## src/rtl/door_controller_if.sv

```systemverilog
// Signal bundle between the door controller and the call buttons / motion controller.
// No valid/ready handshake here: every input is a level sampled on each rising clk edge, and every output is a registered level.
interface door_controller_if #(
    parameter int NUM_FLOORS = 3,
    parameter int FLOOR_W    = 2
);
    logic [FLOOR_W-1:0]    floor;
    logic                  at_rest;
    logic [NUM_FLOORS-1:0] call_req;
    logic                  obstruct;
    logic [NUM_FLOORS-1:0] call_led;
    logic                  door_open;
    logic                  door_busy;
    logic                  fault;
    logic [1:0]            state_dbg;

    modport master (
        output floor, at_rest, call_req, obstruct,
        input  call_led, door_open, door_busy, fault, state_dbg
    );

    modport slave (
        input  floor, at_rest, call_req, obstruct,
        output call_led, door_open, door_busy, fault, state_dbg
    );
endinterface

```

## src/rtl/door_controller.sv

```systemverilog
// Elevator door controller: latches floor calls, opens at a pending floor while at rest,
// holds the door for OPEN_CYCLES (extended by obstruction or a repeat call), then closes.
module door_controller #(
    parameter int NUM_FLOORS  = 3,
    parameter int FLOOR_W     = 2,
    parameter int OPEN_CYCLES = 8
) (
    input logic             clk,
    input logic             rst,
    door_controller_if.slave bus
);
    localparam int TIMER_W = $clog2(OPEN_CYCLES) + 1;
    localparam logic [TIMER_W-1:0] RELOAD = TIMER_W'(OPEN_CYCLES - 1);

    typedef enum logic [1:0] {
        IDLE    = 2'd0,
        OPEN    = 2'd1,
        CLOSING = 2'd2
    } state_t;

    state_t                state, state_next;
    logic [TIMER_W-1:0]    timer, timer_next;
    logic [NUM_FLOORS-1:0] call_led, call_led_next;
    logic                  fault;
    logic [NUM_FLOORS-1:0] floor_mask;
    logic [NUM_FLOORS-1:0] clear_mask;
    logic [NUM_FLOORS-1:0] suppress_mask;
    logic                  call_here;
    logic                  pending_here;

    // An out-of-range floor yields an all-zero mask, so it can never open or be serviced.
    always_comb begin
        floor_mask = '0;
        for (int i = 0; i < NUM_FLOORS; i++) begin
            floor_mask[i] = (bus.floor == FLOOR_W'(i));
        end
    end

    assign call_here    = |(bus.call_req & floor_mask);
    assign pending_here = |(call_led & floor_mask);

    always_comb begin
        state_next    = state;
        timer_next    = timer;
        clear_mask    = '0;
        suppress_mask = '0;
        case (state)
            IDLE: begin
                if (bus.at_rest && pending_here) begin
                    state_next = OPEN;
                    timer_next = RELOAD;
                    clear_mask = floor_mask;
                end
            end
            OPEN: begin
                suppress_mask = floor_mask;
                if (bus.obstruct || call_here) begin
                    timer_next = RELOAD;
                end else if (timer == '0) begin
                    state_next = CLOSING;
                end else begin
                    timer_next = timer - TIMER_W'(1);
                end
            end
            CLOSING: begin
                suppress_mask = floor_mask;
                if (bus.obstruct || call_here) begin
                    state_next = OPEN;
                    timer_next = RELOAD;
                end else begin
                    state_next = IDLE;
                end
            end
            default: begin
                state_next = IDLE;
                timer_next = '0;
            end
        endcase
        // Clear wins over a same-cycle set of the serviced floor.
        call_led_next = (call_led | (bus.call_req & ~suppress_mask)) & ~clear_mask;
    end

    always_ff @(posedge clk) begin
        if (rst) begin
            state    <= IDLE;
            timer    <= '0;
            call_led <= '0;
            fault    <= 1'b0;
        end else begin
            state    <= state_next;
            timer    <= timer_next;
            call_led <= call_led_next;
            if (state != IDLE && !bus.at_rest) begin
                fault <= 1'b1;
            end
        end
    end

    assign bus.call_led  = call_led;
    assign bus.door_open = (state == OPEN);
    assign bus.door_busy = (state != IDLE);
    assign bus.fault     = fault;
    assign bus.state_dbg = state;
endmodule

```

## src/flat_wrapper.sv

```systemverilog
// flat-port wrapper written by rule: the top's interface ports become plain ports
module door_controller_flat 
#(
    parameter int NUM_FLOORS  = 3,
    parameter int FLOOR_W     = 2,
    parameter int OPEN_CYCLES = 8
)
  (clk, rst, bus_floor, bus_at_rest, bus_call_req, bus_obstruct, bus_call_led, bus_door_open, bus_door_busy, bus_fault, bus_state_dbg);
  door_controller_if #(.NUM_FLOORS(NUM_FLOORS), .FLOOR_W(FLOOR_W)) bus_i ();
  input logic clk;
  input logic rst;
  input wire logic [$bits(bus_i.floor)-1:0] bus_floor;
  input wire logic [$bits(bus_i.at_rest)-1:0] bus_at_rest;
  input wire logic [$bits(bus_i.call_req)-1:0] bus_call_req;
  input wire logic [$bits(bus_i.obstruct)-1:0] bus_obstruct;
  output wire logic [$bits(bus_i.call_led)-1:0] bus_call_led;
  output wire logic [$bits(bus_i.door_open)-1:0] bus_door_open;
  output wire logic [$bits(bus_i.door_busy)-1:0] bus_door_busy;
  output wire logic [$bits(bus_i.fault)-1:0] bus_fault;
  output wire logic [$bits(bus_i.state_dbg)-1:0] bus_state_dbg;
  assign bus_i.floor = bus_floor;
  assign bus_i.at_rest = bus_at_rest;
  assign bus_i.call_req = bus_call_req;
  assign bus_i.obstruct = bus_obstruct;
  assign bus_call_led = bus_i.call_led;
  assign bus_door_open = bus_i.door_open;
  assign bus_door_busy = bus_i.door_busy;
  assign bus_fault = bus_i.fault;
  assign bus_state_dbg = bus_i.state_dbg;
  door_controller #(.NUM_FLOORS(NUM_FLOORS), .FLOOR_W(FLOOR_W), .OPEN_CYCLES(OPEN_CYCLES)) u_core (.clk(clk), .rst(rst), .bus(bus_i));
endmodule
```

## config.mk

```make
export PLATFORM = ihp-sg13g2
export DESIGN_NAME = door_controller_flat
export DESIGN_NICKNAME = d
export VERILOG_FILES = /design/src/rtl/door_controller_if.sv /design/src/rtl/door_controller.sv /design/src/flat_wrapper.sv
export SDC_FILE = /design/constraint.sdc
export NUM_CORES = 1
export LEC_CHECK = 0
export BUFFER_PORTS_ARGS = -buffer_cell sg13g2_buf_4
export CAP_MARGIN = 30
export CORE_AREA = 22 22 85 88
export DETAILED_ROUTE_END_ITERATION = 16
export DIE_AREA = 0 0 107 110
export HOLD_SLACK_MARGIN = 0.06
export PLACE_DENSITY = 0.57
export SLEW_MARGIN = 10
export SYNTH_ARGS = -nofsm -noshare
export SYNTH_HDL_FRONTEND = slang
export SYNTH_SLANG_ARGS = --single-unit
```

## constraint.sdc

```tcl
create_clock -name clk -period 1.6 [get_ports clk]
set_clock_uncertainty 0.1 [all_clocks]
set_input_delay 0.24 -clock clk [delete_from_list [all_inputs] [get_ports clk]]
set_output_delay 0.24 -clock clk [all_outputs]
set_load 0.05 [all_outputs]
```

=== Word-level counts from Yosys, hierarchy flattened ===
Cells that the tools add are included.

* Reductions and logical operators: 13
* Equal/unequal tests: 9
* Muxes and demuxes: 13
* Add/subtract/negate cells: 1
* Bitwise logic cells: 7

{| class="wikitable"
|+ Operator list
! kind !! number
|-
| 4-bit two-way mux || 4
|-
| 3-bit bitwise AND || 4
|-
| 4-bit case mux with 3 select lines || 1
|-
| 3-bit two-way mux || 3
|-
| 2-bit two-way mux || 3
|-
| 2-bit by 1-bit != test with 1-bit output (second input constant) || 3
|-
| 3-bit inverter || 2
|-
| 2-bit case mux with 3 select lines || 1
|-
| 3-bit AND reduction || 2
|-
| 3-bit OR reduction || 2
|-
| 2-bit by 1-bit == test with 1-bit output (second input constant) || 2
|-
| 2-bit == test (second input constant) || 2
|-
| 2-bit zero test || 2
|-
| 4-bit zero test || 1
|-
| 4-bit by 1-bit subtractor with 4-bit output (second input constant) || 1
|-
| 3-bit by 2-bit != test with 1-bit output (second input constant) || 1
|-
| 3-bit OR || 1
|-
| 1-bit logical AND || 2
|-
| 2-bit != test (second input constant) || 1
|-
| 2-bit nonzero test || 1
|-
| 2-bit OR reduction || 1
|-
| 1-bit zero test || 1
|-
| 1-bit logical OR || 1
|-
| 1-bit two-way mux || 1
|}

* Output and inout bits: 8
* Logic and storage cells: 47
* Flip-flop bits (word level): 10
* Input bits: 9

=== Longest topological paths before layout ===
Gate-level depths: netlist (run 1).

* Depth in word-level cells: 8
* Gate-level depth with buffers: 6
* Mapped depth without buffers: 5

=== Worst setup path after synthesis (run 1) ===
OpenSTA, ideal clock, no wires.

* Path type: reg-to-reg
* From: reg u_core.state[0] (netlist: u_core.bus.state_dbg[0])
* To: reg u_core.call_led[1] (netlist: u_core.bus.call_led[1])
* Required time: 1367 ps
* Path buffers: 0
* Stages on the path, launching flop included: 6
* Arrival: 1139 ps
* Setup slack: 228 ps
* Cells stage by stage: dfrbpq_1 > nor2b_1 > nor2b_1 > nand2b_1 > nand2_1 > a221oi_1

* Cells in the longest elaborated chain, start to end: 7

{| class="wikitable"
|+ Ends and longest elaborated chain
! item !! line !! source
|-
| start: declaration || door_controller.sv:21 || <nowiki>state_t state, state_next;</nowiki>
|-
| start signal: assignment || door_controller.sv:90 || <nowiki>state <= state_next;</nowiki>
|-
| 2-bit by 1-bit == test with 1-bit output || n/a ||
|-
| via bus_door_open || flat_wrapper.sv:17 || <nowiki>output wire logic [$bits(bus_i.door_open)-1:0] bus_door_open;</nowiki>
|-
| 2-bit OR reduction (no source line) || n/a ||
|-
| 3-bit two-way mux || door_controller.sv:47 || <nowiki>case (state)</nowiki>
|-
| 3-bit inverter || door_controller.sv:80 || <nowiki>call_led_next = (call_led | (bus.call_req & ~suppress_mask)) & ~clear_mask;</nowiki>
|-
| 3-bit bitwise AND || door_controller.sv:80 ||
|-
| 3-bit OR || door_controller.sv:80 ||
|-
| 3-bit bitwise AND || door_controller.sv:80 ||
|-
| end signal: assignment || door_controller.sv:92 || <nowiki>call_led <= call_led_next;</nowiki>
|-
| end: declaration || door_controller.sv:23 || <nowiki>logic [NUM_FLOORS-1:0] call_led, call_led_next;</nowiki>
|}

The timed path passes the listed nets, and every way through them passes these cells.
A chain may end at the register's enable or synchronous reset.

=== Worst setup path in the final report (run 1) ===
* From: in bus_floor[0]
* To: reg u_core.timer[3]

* Cells in the longest elaborated chain, start to end: 6

{| class="wikitable"
|+ Ends and longest elaborated chain
! item !! line !! source
|-
| start: declaration || flat_wrapper.sv:12 || <nowiki>input wire logic [$bits(bus_i.floor)-1:0] bus_floor;</nowiki>
|-
| 2-bit by 1-bit == test with 1-bit output (tied with other cells) || door_controller.sv:35 || <nowiki>floor_mask[i] = (bus.floor == FLOOR_W'(i));</nowiki>
|-
| 3-bit bitwise AND (on tied branches) || door_controller.sv:39, door_controller.sv:40 ||
|-
| 3-bit OR reduction (on tied branches) || door_controller.sv:39, door_controller.sv:40 ||
|-
| 1-bit logical OR or 1-bit logical AND (tied branches) || door_controller.sv:57, door_controller.sv:67, door_controller.sv:49 ||
|-
| 3-bit by 2-bit != test with 1-bit output (no source line) (tied with other cells) || n/a ||
|-
| 3-bit AND reduction (no source line) or 4-bit case mux with 3 select lines (tied branches) || n/a ||
|-
| end signal: assignment || door_controller.sv:91 || <nowiki>timer <= timer_next;</nowiki>
|-
| end: declaration || door_controller.sv:22 || <nowiki>logic [TIMER_W-1:0] timer, timer_next;</nowiki>
|}

Several ways; a longest one is shown, not always the timed one.

==> results.md, run 1 <==
- The flow ran to the end, and the final reports show no timing, DRC or antenna violations.
- For this run, the register share of the synthesized area comes to 0.442.
- For this configuration, the core starts out at a cell density of 0.274.
- Ranked by total cell area, the synthesized netlist is headed by sg13g2_dfrbpq_1, sg13g2_a221oi_1, sg13g2_nand2b_1.
- The summed instance area of the synthesized netlist is 0.00111 mm^2.
- The hold-critical path endpoint is u_core.bus.call_led[1]$_SDFF_PP0_.
- The number of buffers on the longest clock path is 2.
- The detailed router finished its first iteration with 35 violations.
- Of the available clock period, the critical path in the final layout requires 0.758.
- The number of remaining DRC errors is 0.
- The analysis attributes to net switching a power of approximately 0.14 mW.
- The number of register bits inferred by synthesis is 10.
- The number of maximum-capacitance constraint violations is 0.
- The worst setup path is captured at a flip-flop.
- The total overflow reported by the global router is 0.
- The number of cells traversed by the worst hold path is 2.
- The design received a total of 0 well taps at floorplan.
- The total die area is 0.0118 mm^2.
- The worst setup path is launched from an input pin.
- Each instance of the synthesized netlist takes up on average approximately 15 um^2.
- The length in cells of the worst reg-to-reg path is 6.
- The signal on the critical path passes through buf_4 -> mux2_1 -> a221oi_1 -> nand2_2 -> or3_1 -> a21oi_2.
- The vertical extent of the die is around 110 um.
- The standby leakage power is approximately 170 nW.
- The data arrival time of the critical path is 1.16 ns.
- The quantity of hold-fixing buffers added after cts is 0.
- In the final layout, the share of cells above drive strength 1 is 0.210.
- The worst register-to-register path begins at u_core.bus.state_dbg[1]$_SDFFE_PP0P_.
- The number of antenna diodes in the final layout is 0.
- The total number of clock tree sinks is 10.
- The area growth from synthesis to final layout is 30.6%.
- Summing internal, switching and leakage power gives 0.584 mW.
- Excluding fillers, the count of instances in the completed layout stands at about 110.
- Detailed routing inserted a total of around 580 vias.
- CTS built an H-tree with a depth of 1.
- Summed over all instances, the cell type with the most area after synthesis is sg13g2_dfrbpq_1.
- The share of total power dissipated in the clock network is 0.155.
- The maximum net fanout on the critical path is 6.
- The site row count is 17.
- The maximum cell stage delay along the critical path is 0.29 ns.
- The vias per cell is around 5.5.
- The number of max-fanout violations in the final report came to 0.
- The worst-case vdd ir drop is ~0.0013 V.
- Setup repair after global routing left no endpoint under its margin.
- For this run, the number of Yosys warnings is 1.
- The average wire per cell in the routed design is 21.1 um.
- The smallest clock period supported by the final layout is computed as roughly 1.2 ns.
- The largest net degree at the start of global routing is 9.
- The power per cell area is 404 mW/mm^2.
- The count of endpoints failing setup in the final report is 0.
- The internal reg-to-reg setup slack is between 0.4 and 0.5 ns.
- For the worst-skew pair, the clock arrives at the later sink with an insertion delay of around 0.16 ns.
- The total routing resource utilization after global routing is 0.0279.
- The number of optimization iterations in the first detailed-route pass is 4.
- The maximum achievable frequency is about 820 MHz.
- The source of the worst hold timing path is rst.
- Once the clock tree was built, the resizer swapped 0 gates to a different size.
- Clock tree synthesis selected as its root buffer the cell sg13g2_buf_2.
- The slowest stage of the critical path belongs to the cell sg13g2_a221oi_1.
- The share of synthesized area in the top cell type comes to 0.442.
- At the pin with the least slew margin, the transition time is about 0.3 ns.
- Pin placement for this block handled 17 I/O pins.
- The clock slew seen by the registers of the worst setup and hold paths is ~0.06 ns.
- The TritonCTS clock tree is built.
- The via count of the first global-routing pass is 588.
- The number of buffers inserted by post-CTS setup repair is 0.
- The total area inside the core boundary comes to around 0.0040 mm^2.
- After routing, the total negative slack on setup checks comes to 0 ns.
- The worst slew margin relative to its limit is 0.882.
- The number of buffers created by CTS is 3.
- The number of fill cells in the layout is 262.
- In this run the horizontal extent of the chip is 107 um.
- The placer's final routability congestion estimate is ~0.45.
- The critical path in this run is classified as input pin to flip-flop.
- For this block, the routed nets add up to 2220 um of wire.
- The wire-length estimate of the detail-placed layout is ~1800 um.
- Synthesis handed over a netlist of 75 instances.
- The internal portion of the total power is 0.449 mW.
- The number of antenna violations at the first check in global routing is 0.
- The first global-routing pass estimated 3560 um of wire.
- The path class of the tightest hold or removal check is input pin to flip-flop.
- Input and output buffers added on the ports amount to 16.
- The share of total power dissipated in sequential elements is 0.631.
- The number of placed instances, taps included, is 102.
- The net count of the finished layout is 116.
- The remaining antenna violation count is 0.
- The number of endpoints with negative hold slack in the final report is 0.
- The combinational share of power is 0.213.
- The number of distinct library cells after synthesis is 23.
- In this run the critical register-to-register path is captured at u_core.bus.call_led[0]$_SDFF_PP0_.
- The count of pins over their slew limit came to 0.
- For the worst setup path, the data required time is approximately 1.6 ns.
- Of the total power, the share spent switching nets is 0.231.
## worst max-delay path by stage
stage,start,endpoint,slack [ns],cells past startpoint
2_1_floorplan,u_core.bus.state_dbg[0]$_SDFFE_PP0P_,u_core.bus.call_led[1]$_SDFF_PP0_,0.23,5
3_3_place_gp,bus_floor[0],u_core.timer[2]$_SDFFE_PP0P_,0.24,7
3_5_place_dp,bus_floor[0],u_core.timer[3]$_SDFFE_PP0P_,0.22,6
4_1_cts,u_core.bus.state_dbg[1]$_SDFFE_PP0P_,bus_door_busy,0.39,3
5_1_grt,u_core.bus.state_dbg[1]$_SDFFE_PP0P_,bus_door_busy,0.33,3
6_report,bus_floor[0],u_core.timer[3]$_SDFFE_PP0P_,0.39,6
## cells in the mapped netlist, drive strengths merged
library cell,n
nor2,4
nor4,1
and2,1
a21o,2
or2,1
or3,1
o21ai,5
mux2,3
nand3b,1
tiehi,1
a221oi,5
inv,8
nand2,7
nand3,3
dfrbpq,10
nor3,4
buf,1
a21oi,5
nor2b,5
nand2b,7
## placed cells by master (no fill, tap or decap), types with 4 or more instances in the layout
cell / n
sg13g2_o21ai_1: 5
sg13g2_nor2b_1: 5
sg13g2_nor2_1: 4
sg13g2_dfrbpq_1: 10
sg13g2_a221oi_1: 5
sg13g2_nand2b_1: 7
sg13g2_a21oi_1: 4
sg13g2_nand2_1: 6
sg13g2_inv_1: 8
sg13g2_tiehi: 10
sg13g2_buf_4: 16
sg13g2_nor3_1: 4
## routing by layer
| metal | wire (um) | track usage |
|---|---|---|
| Metal5 | 0 | 0 |
| Metal4 | 75 | 0 |
| Metal3 | 985 | 0.0427 |
| Metal2 | 1160 | 0.0723 |
## cells by family after synthesis
| group | after synthesis | share of synthesized area |
|---|---|---|
| compound gates | 17 | 0.175 |
| buf+inv | 9 | 0.0458 |
| flops | 10 | 0.442 |
| mux | 3 | 0.0507 |
| other cells | 1 | 0.00655 |
| simple gates | 35 | 0.280 |
## power by group through the flow
stage / Combinational, mW / Clock [mW] / Sequential (mW)
3_3_place_gp: 0.123 / 0 / 0.374
2_1_floorplan: 0.0628 / 0 / 0.389
5_1_grt: 0.137 / 0.107 / 0.369
6_report: 0.125 / 0.0907 / 0.369
4_1_cts: 0.125 / 0.0969 / 0.368
3_5_place_dp: 0.124 / 0 / 0.375
## critical path: cells and delay by family
family                 cells  cell delay, ns
muxes                      1            0.16
AOI/OAI and AO/OA          2            0.35
and+or+nand+nor            2            0.33
buffers and inverters      1            0.08
## state kept, by name (all words and copies together) (netlist names)
| register | cells |
|---|---|
| u_core.bus.call_led | 3 |
| u_core.bus.fault | 1 |
| u_core.bus.state_dbg | 2 |
| u_core.timer | 4 |
## metrics by stage
step,util,worst slack (ns),cell area (um^2),hold WS [ns]
finish,0.358,0.387,1450,0.148
global route,0.358,0.325,1450,0.131
CTS,0.358,0.388,1450,0.133
detailed placement,0.352,0.221,1420,0.183
global placement,0.352,0.236,1420,0.179
floorplan,-,0.228,1170,0.169
## final cells by class
class	count	area, um^2	share of cell area
repair buffers	19	254	0.175
clock buffers	3	27.2	0.0188
tie cells	10	72.6	0.0501
flip-flops and latches	10	490	0.338
inverters	8	43.5	0.0301
multi-input cells	55	561	0.387
(Power assumes the default switching activity.)
==> run 2: changes to the inputs <==
--- a/config.mk
+++ b/config.mk
@@ -5,13 +5,14 @@
 export SDC_FILE = /design/constraint.sdc
 export NUM_CORES = 1
 export LEC_CHECK = 0
+export ABC_AREA = 1
 export BUFFER_PORTS_ARGS = -buffer_cell sg13g2_buf_4
 export CAP_MARGIN = 30
-export CORE_AREA = 22 22 85 88
+export CORE_MARGIN = 22
+export CORE_UTILIZATION = 30
 export DETAILED_ROUTE_END_ITERATION = 16
-export DIE_AREA = 0 0 107 110
 export HOLD_SLACK_MARGIN = 0.06
-export PLACE_DENSITY = 0.57
+export PLACE_DENSITY = 0.61
 export SLEW_MARGIN = 10
 export SYNTH_ARGS = -nofsm -noshare
 export SYNTH_HDL_FRONTEND = slang
==> constraint.sdc (replaced) <==
create_clock -name clk -period 1.05 [get_ports clk]
set_clock_uncertainty 0.1 [all_clocks]
set_input_delay 0.1575 -clock clk [delete_from_list [all_inputs] [get_ports clk]]
set_output_delay 0.1575 -clock clk [all_outputs]
set_load 0.05 [all_outputs]
==> run 2 against run 1 <==
Sequential cell count is the same. Routed wire length is 6.6% higher. Combinational power grew 70%. Critical path depth down 3. Via count rose by 4.3%. Area after synthesis increased by 7.9%. Non-clock buffer count is 1 lower. Critical endpoint is now bus_door_open.
==> results.md, run 2 <==
- The internal reg-to-reg setup slack is 0.08 ns (-0.39 ns).
- The number of max-fanout violations in the final report is 0 (unchanged).
- The number of buffers inserted by post-CTS setup repair is 0 (unchanged).
- The total non-filler cell area in the finished layout was 0.00157 mm^2 (+8.6%).
- The overall power came to 0.935 mW (+60%).
- The vias per cell was 5.04 (-7.9%).
- The summed instance area of the synthesized netlist is 0.00120 mm^2 (+7.9%).
- After synthesis, the cell types taking the most area are sg13g2_dfrbpq_1, sg13g2_a21oi_1, sg13g2_nand2_2.
- The worst slew margin relative to its limit was 0.945 (+0.0623).
- The root buffer cell is sg13g2_buf_2.
- The vertical extent of the die is 107 um (-2.6%).
- The fraction of Metal2 tracks used by global routing is 0.0716 (-0.000749).
- The starting DRC count in detailed routing is 33 (-5.7%).
- The register cell area after layout came to 494 um^2 (+0.74%).
- The count of inserted tapcells is 0 (unchanged).
- The count of synthesis-stage warnings from yosys is 1 (unchanged).
- The port buffer count is 16 (unchanged).
- The area share of the largest cell type after synthesis is 0.410 (-0.0322).
- The time the final worst path needs with I/O delays and setup is between 0.9 and 1 ns.
- The total via count in the routed design is 600 (+4.3%).
- The wire length of the first global-routing pass came to 3640 um (+2.4%).
- The total routing resource utilization after global routing is 0.0301 (+0.00212).
- Static timing analysis puts the maximum clock frequency at slightly above 1000 MHz.
- The library cells used most frequently in the layout, excluding fill and tap cells, are sg13g2_buf_4, sg13g2_nand2_1, sg13g2_tiehi.
- Dividing the final minimum period by the clock period gives 0.933.
- The average wire per cell in the routed design came to 19.9 um (-6.0%).
- The number of distinct library cells after synthesis is 20 (-13%).
- The count of endpoints failing setup in the final report came to 0 (unchanged).
- The worst-case vdd ir drop came to 0.00380 V (+190%).
- The number of endpoints with negative hold slack in the final report is 0 (unchanged).
- The post-layout worst setup margin came to 0.0707 ns (-0.316 ns).
- The number of register bits inferred by synthesis is 10 (unchanged).
- The largest net degree at the start of global routing was 8 (-1).
- The number of antenna violations at the first check in global routing is 0 (unchanged).
- The total number of clock tree sinks is 10 (unchanged).
- The number of optimization iterations in the first detailed-route pass came to 4 (unchanged).
- The total die area is 0.0115 mm^2 (-2.5%).
- The number of fill cells in the layout is 258 (-1.5%).
- The path type of the worst min-delay path is input pin to flip-flop.
- The half-perimeter wire length of the detailed placement result was 1900 um (+5.6%).
- Setup repair after global routing left no endpoint under its margin.
- The multi-input logic area came to 640 um^2 (+14%).
- The Metal4 usage in global routing was 0 (unchanged).
- In the synthesized netlist the dominant register cell turns out to be sg13g2_dfrbpq_1.
- The initial core utilization is 0.314 (+0.0400).
- The slew at the pin closest to its max-slew limit is 0.139 ns (-0.156 ns).
- The total overflow reported by the global router came to 0 (unchanged).
- The remaining antenna violation count is 0 (unchanged).
- The layout cell share with drive strength beyond 1 is 0.345 (+0.135).
- The most frequent standard cell in the layout excluding fill and tap cells is sg13g2_buf_4.
- The largest total area in the synthesized netlist belongs to sg13g2_dfrbpq_1.
- The standby leakage power came to 144 nW (-15%).
- The area growth from synthesis to final layout is 31.6%.
- After synthesis, the most frequently instantiated cells are sg13g2_dfrbpq_1, sg13g2_nand2_1, sg13g2_a21oi_1, sg13g2_inv_1.
- The run finished with clean final reports.
- The number of buffers created by CTS is 3 (unchanged).
- The overall die width is 107 um (+0.12%).
- The number of remaining DRC errors is 0 (unchanged).
- The clock slew seen by the registers of the worst setup and hold paths was 0.06 ns (about the same).
- The site row count is 16 (-1).
- The later-pin clock latency in the skew report is 0.16 ns (about the same).
- The terminus of the critical flop-to-flop path is u_core.timer[3]$_SDFFE_PP0P_.
- The number of antenna repair diodes came to 0 (unchanged).
- The I/O pin count is 17 (unchanged).
- The count of pins over their slew limit came to 0 (unchanged).
- The power per cell area was 594 mW/mm^2 (+47%).
- The kind of end point of the critical path is an output pin.
- The post-layout net count is 129 (+11%).
- The worst setup path endpoint is bus_door_open.
- The launching point of the worst reg2reg path is u_core.bus.state_dbg[0]$_SDFFE_PP0P_.
- The deepest level of the CTS H-tree was 1 (unchanged).
- The instance count of the mapped netlist is 88 (+17%).
- The placeable core region came to 0.00380 mm^2 (-5.9%).
- The global routing stage identified its most utilized layer as Metal2.
- The TritonCTS clock tree is built.
- The sequential cell area fraction in the yosys report is 0.410 (-0.0322).
- The mean instance size in the synthesized netlist came to 13.6 um^2 (-8.1%).
- The kind of start point of the critical path is a flip-flop.
- The maximum net fanout on the critical path is 6 (unchanged).
- Counting flops per register, the top entry is u_core.timer.
- The flip-flop count of the largest register after layout came to 4 (unchanged).
- The instance area at placement is 0.00150 mm^2 (+5.9%).
- The total routed wirelength is 2360 um (+6.6%).
- The category of the most critical setup path is flip-flop to output pin.
- The critical path data required time came to 0.79 ns (-0.76 ns).
- The via count of the first global-routing pass is 624 (+6.1%).
- The number of maximum-capacitance constraint violations is 0 (unchanged).
- The number of buffers on the longest clock path was 2 (unchanged).
- The length in cells of the worst reg-to-reg path is 8 (+2).
- The global-route track usage on Metal3 is 0.0512 (+0.00857).
- The timing startpoint of the critical path is u_core.bus.state_dbg[0]$_SDFFE_PP0P_.
- The setup slack after placement was 0.000549 ns (-0.221 ns).
- The data arrival time of the critical path is 0.72 ns (-0.44 ns).
- The placer's final routability congestion estimate is 0.500 (+10%).
==> run 2: cell count changes in the layout (fill, tap and decap cells not counted), moves of 3 or more <==
| cell | previous run | this run |
|---|---|---|
| sg13g2_a21oi_1 | 4 | 9 |
| sg13g2_a221oi_1 | 5 | 0 |
| sg13g2_nand2_1 | 6 | 10 |
| sg13g2_nand2_2 | 1 | 7 |
| sg13g2_nand2b_1 | 7 | 3 |
| sg13g2_nand3_1 | 3 | 6 |
| sg13g2_nor2_2 | 0 | 7 |
| sg13g2_nor2b_1 | 5 | 1 |
==> run 2: cell type report <==
| cell class | instances | area share |
|---|---|---|
| clock buffers | 4 | 0.0219 |
| tie cells | 10 | 0.0461 |
| repair buffers | 18 | 0.170 |
| flip-flops and latches | 10 | 0.314 |
| multi-input cells | 67 | 0.407 |
| inverters | 10 | 0.0415 |
==> run 2: per-stage QoR <==
stage                     hold WS [ns]  cells  setup TNS, ns   util
final                           0.0963    119              0  0.414
after global placement           0.189    114              0  0.396
after detailed placement         0.191    114              0  0.396
after global routing            0.0808    119              0  0.414
after CTS                       0.0888    119              0  0.409
after floorplan                  0.110     97         -0.639      -
==> run 2: cells by family after synthesis <==
kind of cell / Yosys count / synth area share
other: 1 / 0.00607
flip-flops: 10 / 0.410
AND/OR/NAND/NOR: 51 / 0.395
buffers and inverters: 10 / 0.0546
AO/OA/AOI/OAI: 13 / 0.0986
XOR/XNOR: 3 / 0.0364
==> run 2: timing repair <==
action,CTS,global route
setup endpoints to repair,0,3
resized for setup,0,4
hold buffers,1,0
hold endpoints to repair,5,0
==> run 2: worst min path at each step <==
stage	to	start	slack, ns	depth (start not counted)
4_1_cts	u_core.bus.call_led[0]$_SDFF_PP0_	bus_call_req[0]	0.09	3
5_1_grt	u_core.bus.call_led[1]$_SDFF_PP0_	bus_call_req[1]	0.08	3
3_5_place_dp	u_core.bus.fault$_SDFFE_PP0P_	u_core.bus.fault$_SDFFE_PP0P_	0.19	2
3_3_place_gp	u_core.bus.fault$_SDFFE_PP0P_	u_core.bus.fault$_SDFFE_PP0P_	0.19	2
2_1_floorplan	u_core.bus.fault$_SDFFE_PP0P_	rst	0.11	1
6_report	u_core.bus.call_led[2]$_SDFF_PP0_	bus_call_req[2]	0.1	3
==> run 2: report_power, final <==
part / switching [mW] / internal [mW]
Sequential: 0.0229 / 0.552
Combinational: 0.119 / 0.0938
Clock: 0.0787 / 0.0674
==> run 2: critical path, stage by stage (launching register included) <==
cell and delay (ns):
sg13g2_dfrbpq_2 0.23, sg13g2_nor2b_2 0.14, sg13g2_buf_2 0.11, sg13g2_buf_8 0.09
==> run 2: routing by layer <==
| layer | routed length (um) | vias up |
|---|---|---|
| Metal4 | 20 | 0 |
| Metal1 | - | 341 |
| Metal2 | 1210 | 251 |
| Metal5 | 0 | - |
| Metal3 | 1130 | 8 |
==> run 3: changes to the inputs <==
--- a/config.mk
+++ b/config.mk
@@ -13,6 +13,7 @@
 export DETAILED_ROUTE_END_ITERATION = 16
 export HOLD_SLACK_MARGIN = 0.06
 export PLACE_DENSITY = 0.61
+export SETUP_SLACK_MARGIN = 0.3
 export SLEW_MARGIN = 10
 export SYNTH_ARGS = -nofsm -noshare
 export SYNTH_HDL_FRONTEND = slang
==> run 3 against run 2 <==
Sequential power up 1%. Cell area up 16%. Worst hold slack worse by 0.063 ns. Critical path depth unchanged. Combinational power up 31%. Via count up 11%. Setup slack better by 0.011 ns. Fmax up 1.2%. Sequential cell count unchanged. Highest routed layer unchanged.
==> results.md, run 3 (synthesis results as in run 2) <==
- The number of buffers on the longest clock path is 2 (unchanged).
- The area growth from synthesis to layout is 53.0%.
- The site row count is 16 (unchanged).
- The number of endpoints with negative hold slack in the final report was 0 (unchanged).
- The maximum net fanout on the critical path is 4 (-2).
- The number of antenna repair diodes was 0 (unchanged).
- The final design utilization was 0.481 (+0.0673).
- The TritonCTS clock tree is built.
- The total routed wirelength was 2570 um (+8.9%).
- The maximum achievable frequency is 1030 MHz (+1.2%).
- The average wire per cell in the routed design was 19.5 um (-1.8%).
- The total number of clock tree sinks is 10 (unchanged).
- The slew at the pin closest to its max-slew limit is 0.133 ns (-0.00561 ns).
- The placeable core region is 0.00380 mm^2 (unchanged).
- The I/O pin count is 17 (unchanged).
- The flow ran to the end, and the final reports show no timing, DRC or antenna violations.
- The worst-case vdd ir drop is 0.00288 V (-24%).
- The critical path data required time is 0.79 ns (about the same).
- The standby leakage power is 136 nW (-5.4%).
- The total via count in the routed design came to 666 (+11%).
- The number of buffers created by CTS came to 3 (unchanged).
- The internal reg-to-reg setup slack is 0.09 ns (about the same).
- The register with the most flip-flops is u_core.timer.
- The number of optimization iterations in the first detailed-route pass is 3 (-1).
- The overall die width is 107 um (unchanged).
- The number of remaining DRC errors came to 0 (unchanged).
- In this run the critical register-to-register path is captured at u_core.timer[1]$_SDFFE_PP0P_.
- The number of antenna violations at the first check in global routing is 0 (unchanged).
- The signal on the critical path passes through nor2b_2 -> buf_2 -> buf_8.
- The number of cells traversed by the worst hold path is 2 (-1).
- The port buffer count is 16 (unchanged).
- The later-pin clock latency in the skew report is 0.17 ns (about the same).
- STA classifies the critical path endpoint as an output pin.
- The vertical extent of the die is 107 um (unchanged).
- The worst slew margin relative to its limit was 0.947 (+0.00224).
- The worst register-to-register path begins at u_core.bus.state_dbg[0]$_SDFFE_PP0P_.
- The source of the worst hold timing path is rst.
- The data arrival time of the critical path came to 0.71 ns (about the same).
- The final critical-path share of the clock period was 0.922 (-0.0109).
- The vias per cell is 5.05 (about the same).
- The length in cells of the worst reg-to-reg path came to 7 (-1).
- The largest net degree at the start of global routing is 8 (unchanged).
- The remaining antenna violation count is 0 (unchanged).
- The cell at the slowest stage of the critical path is sg13g2_dfrbpq_2.
- The half-perimeter wire length of the detailed placement result is 1830 um (-3.6%).
- The total overflow reported by the global router is 0 (unchanged).
- The category of the most critical setup path is flip-flop to output pin.
- The hold-critical path endpoint is u_core.bus.fault$_SDFFE_PP0P_.
- The number of max-fanout violations in the final report came to 0 (unchanged).
- The root buffer cell is sg13g2_buf_2.
- The starting DRC count in detailed routing is 41 (+24%).
- The timing startpoint of the critical path is u_core.bus.state_dbg[0]$_SDFFE_PP0P_.
- The deepest level of the CTS H-tree is 1 (unchanged).
- The total die area came to 0.0115 mm^2 (unchanged).
- The placer's final routability congestion estimate is 0.518 (+3.6%).
- The post-layout net count was 143 (+11%).
- The overall power is 1.00 mW (+7.4%).
- The wire length of the first global-routing pass is 3930 um (+7.9%).
- The kind of start point of the critical path is a flip-flop.
- The clock slew seen by the registers of the worst setup and hold paths is 0.06 ns (about the same).
- The sum of negative setup slack is 0 ns (unchanged).
- The tightest min-delay check is of the input pin to flip-flop type.
- The initial core utilization is 0.314 (unchanged).
- The count of inserted tapcells is 0 (unchanged).
- The count of endpoints failing setup in the final report came to 0 (unchanged).
- The via count of the first global-routing pass is 658 (+5.4%).
- The number of maximum-capacitance constraint violations is 0 (unchanged).
- The count of pins over their slew limit was 0 (unchanged).
- Setup repair after global routing could not meet its margin everywhere.
- The flip-flop count of the largest register after layout is 4 (unchanged).
- The time the final worst path needs with I/O delays and setup is 0.968 ns (-0.0114 ns).
- The layout cell share with drive strength beyond 1 is 0.470 (+0.125).
- The maximum cell stage delay along the critical path was 0.22 ns (about the same).
- The power per cell area was 549 mW/mm^2 (-7.6%).
- The total routing resource utilization after global routing was 0.0324 (+0.00236).
- In the layout the commonest cells are sg13g2_buf_4, sg13g2_buf_1, sg13g2_tiehi.
-- run 3: changes by cell type in the layout (fill, tap and decap cells not counted), sizes merged --
cell / before / now
dlygate4sd3: 1 / 0
buf: 21 / 35
-- run 3: per-stage QoR --
stage | worst slack, ns | cells | cell area [um^2] | hold WS [ns]
2_1_floorplan | -0.128 | 97 | 1260 | 0.110
5_1_grt | -0.00558 | 132 | 1830 | 0.0239
6_report | 0.0821 | 132 | 1830 | 0.0331
3_3_place_gp | 0.0263 | 114 | 1500 | 0.190
4_1_cts | 0.0662 | 121 | 1650 | 0.0320
3_5_place_dp | 0.0298 | 114 | 1500 | 0.191
-- run 3: area by class of cell --
type,instances,area [um^2]
inverters,10,67.1
multi-input cells,67,677
clock buffers,3,27.2
flip-flops and latches,10,506
fillers,241,1970
repair buffers,32,479
tie cells,10,72.6
-- run 3: worst max-delay path by stage --
stage | slack, ns | endpoint
2_1_floorplan | -0.13 | u_core.timer[3]$_SDFFE_PP0P_
3_3_place_gp | 0.03 | u_core.timer[3]$_SDFFE_PP0P_
3_5_place_dp | 0.03 | u_core.timer[3]$_SDFFE_PP0P_
4_1_cts | 0.07 | bus_door_busy
5_1_grt | -0.006 | u_core.timer[1]$_SDFFE_PP0P_
6_report | 0.08 | bus_door_open
-- run 3: metal layers --
metal   share of wire  wire (um)  track usage  vias up
Metal2           0.54       1400       0.0786      286
Metal5              0          0            0        -
Metal4          0.013         34            0        0
Metal1              -          -            -      370
Metal3           0.44       1140       0.0542       10
-- run 3: timing repair --
action                     4_1_cts  5_1_grt
hold endpoints to repair         5        5
setup buffers                    4       11
setup endpoints to repair       18       18
pin swaps                        9        1
resized for setup               17       16
-- run 3: critical path, delay by kind of cell (launching register included) --
kind / cells / cell delay, ns
buffers and inverters: 2 / 0.20
flip-flops: 1 / 0.22
AND/OR/NAND/NOR: 1 / 0.13
-- run 3: power by group --
group          switching (mW)  total, mW  internal (mW)
Clock                  0.0870      0.144         0.0571
Sequential             0.0223      0.581          0.558
Combinational           0.137      0.279          0.142
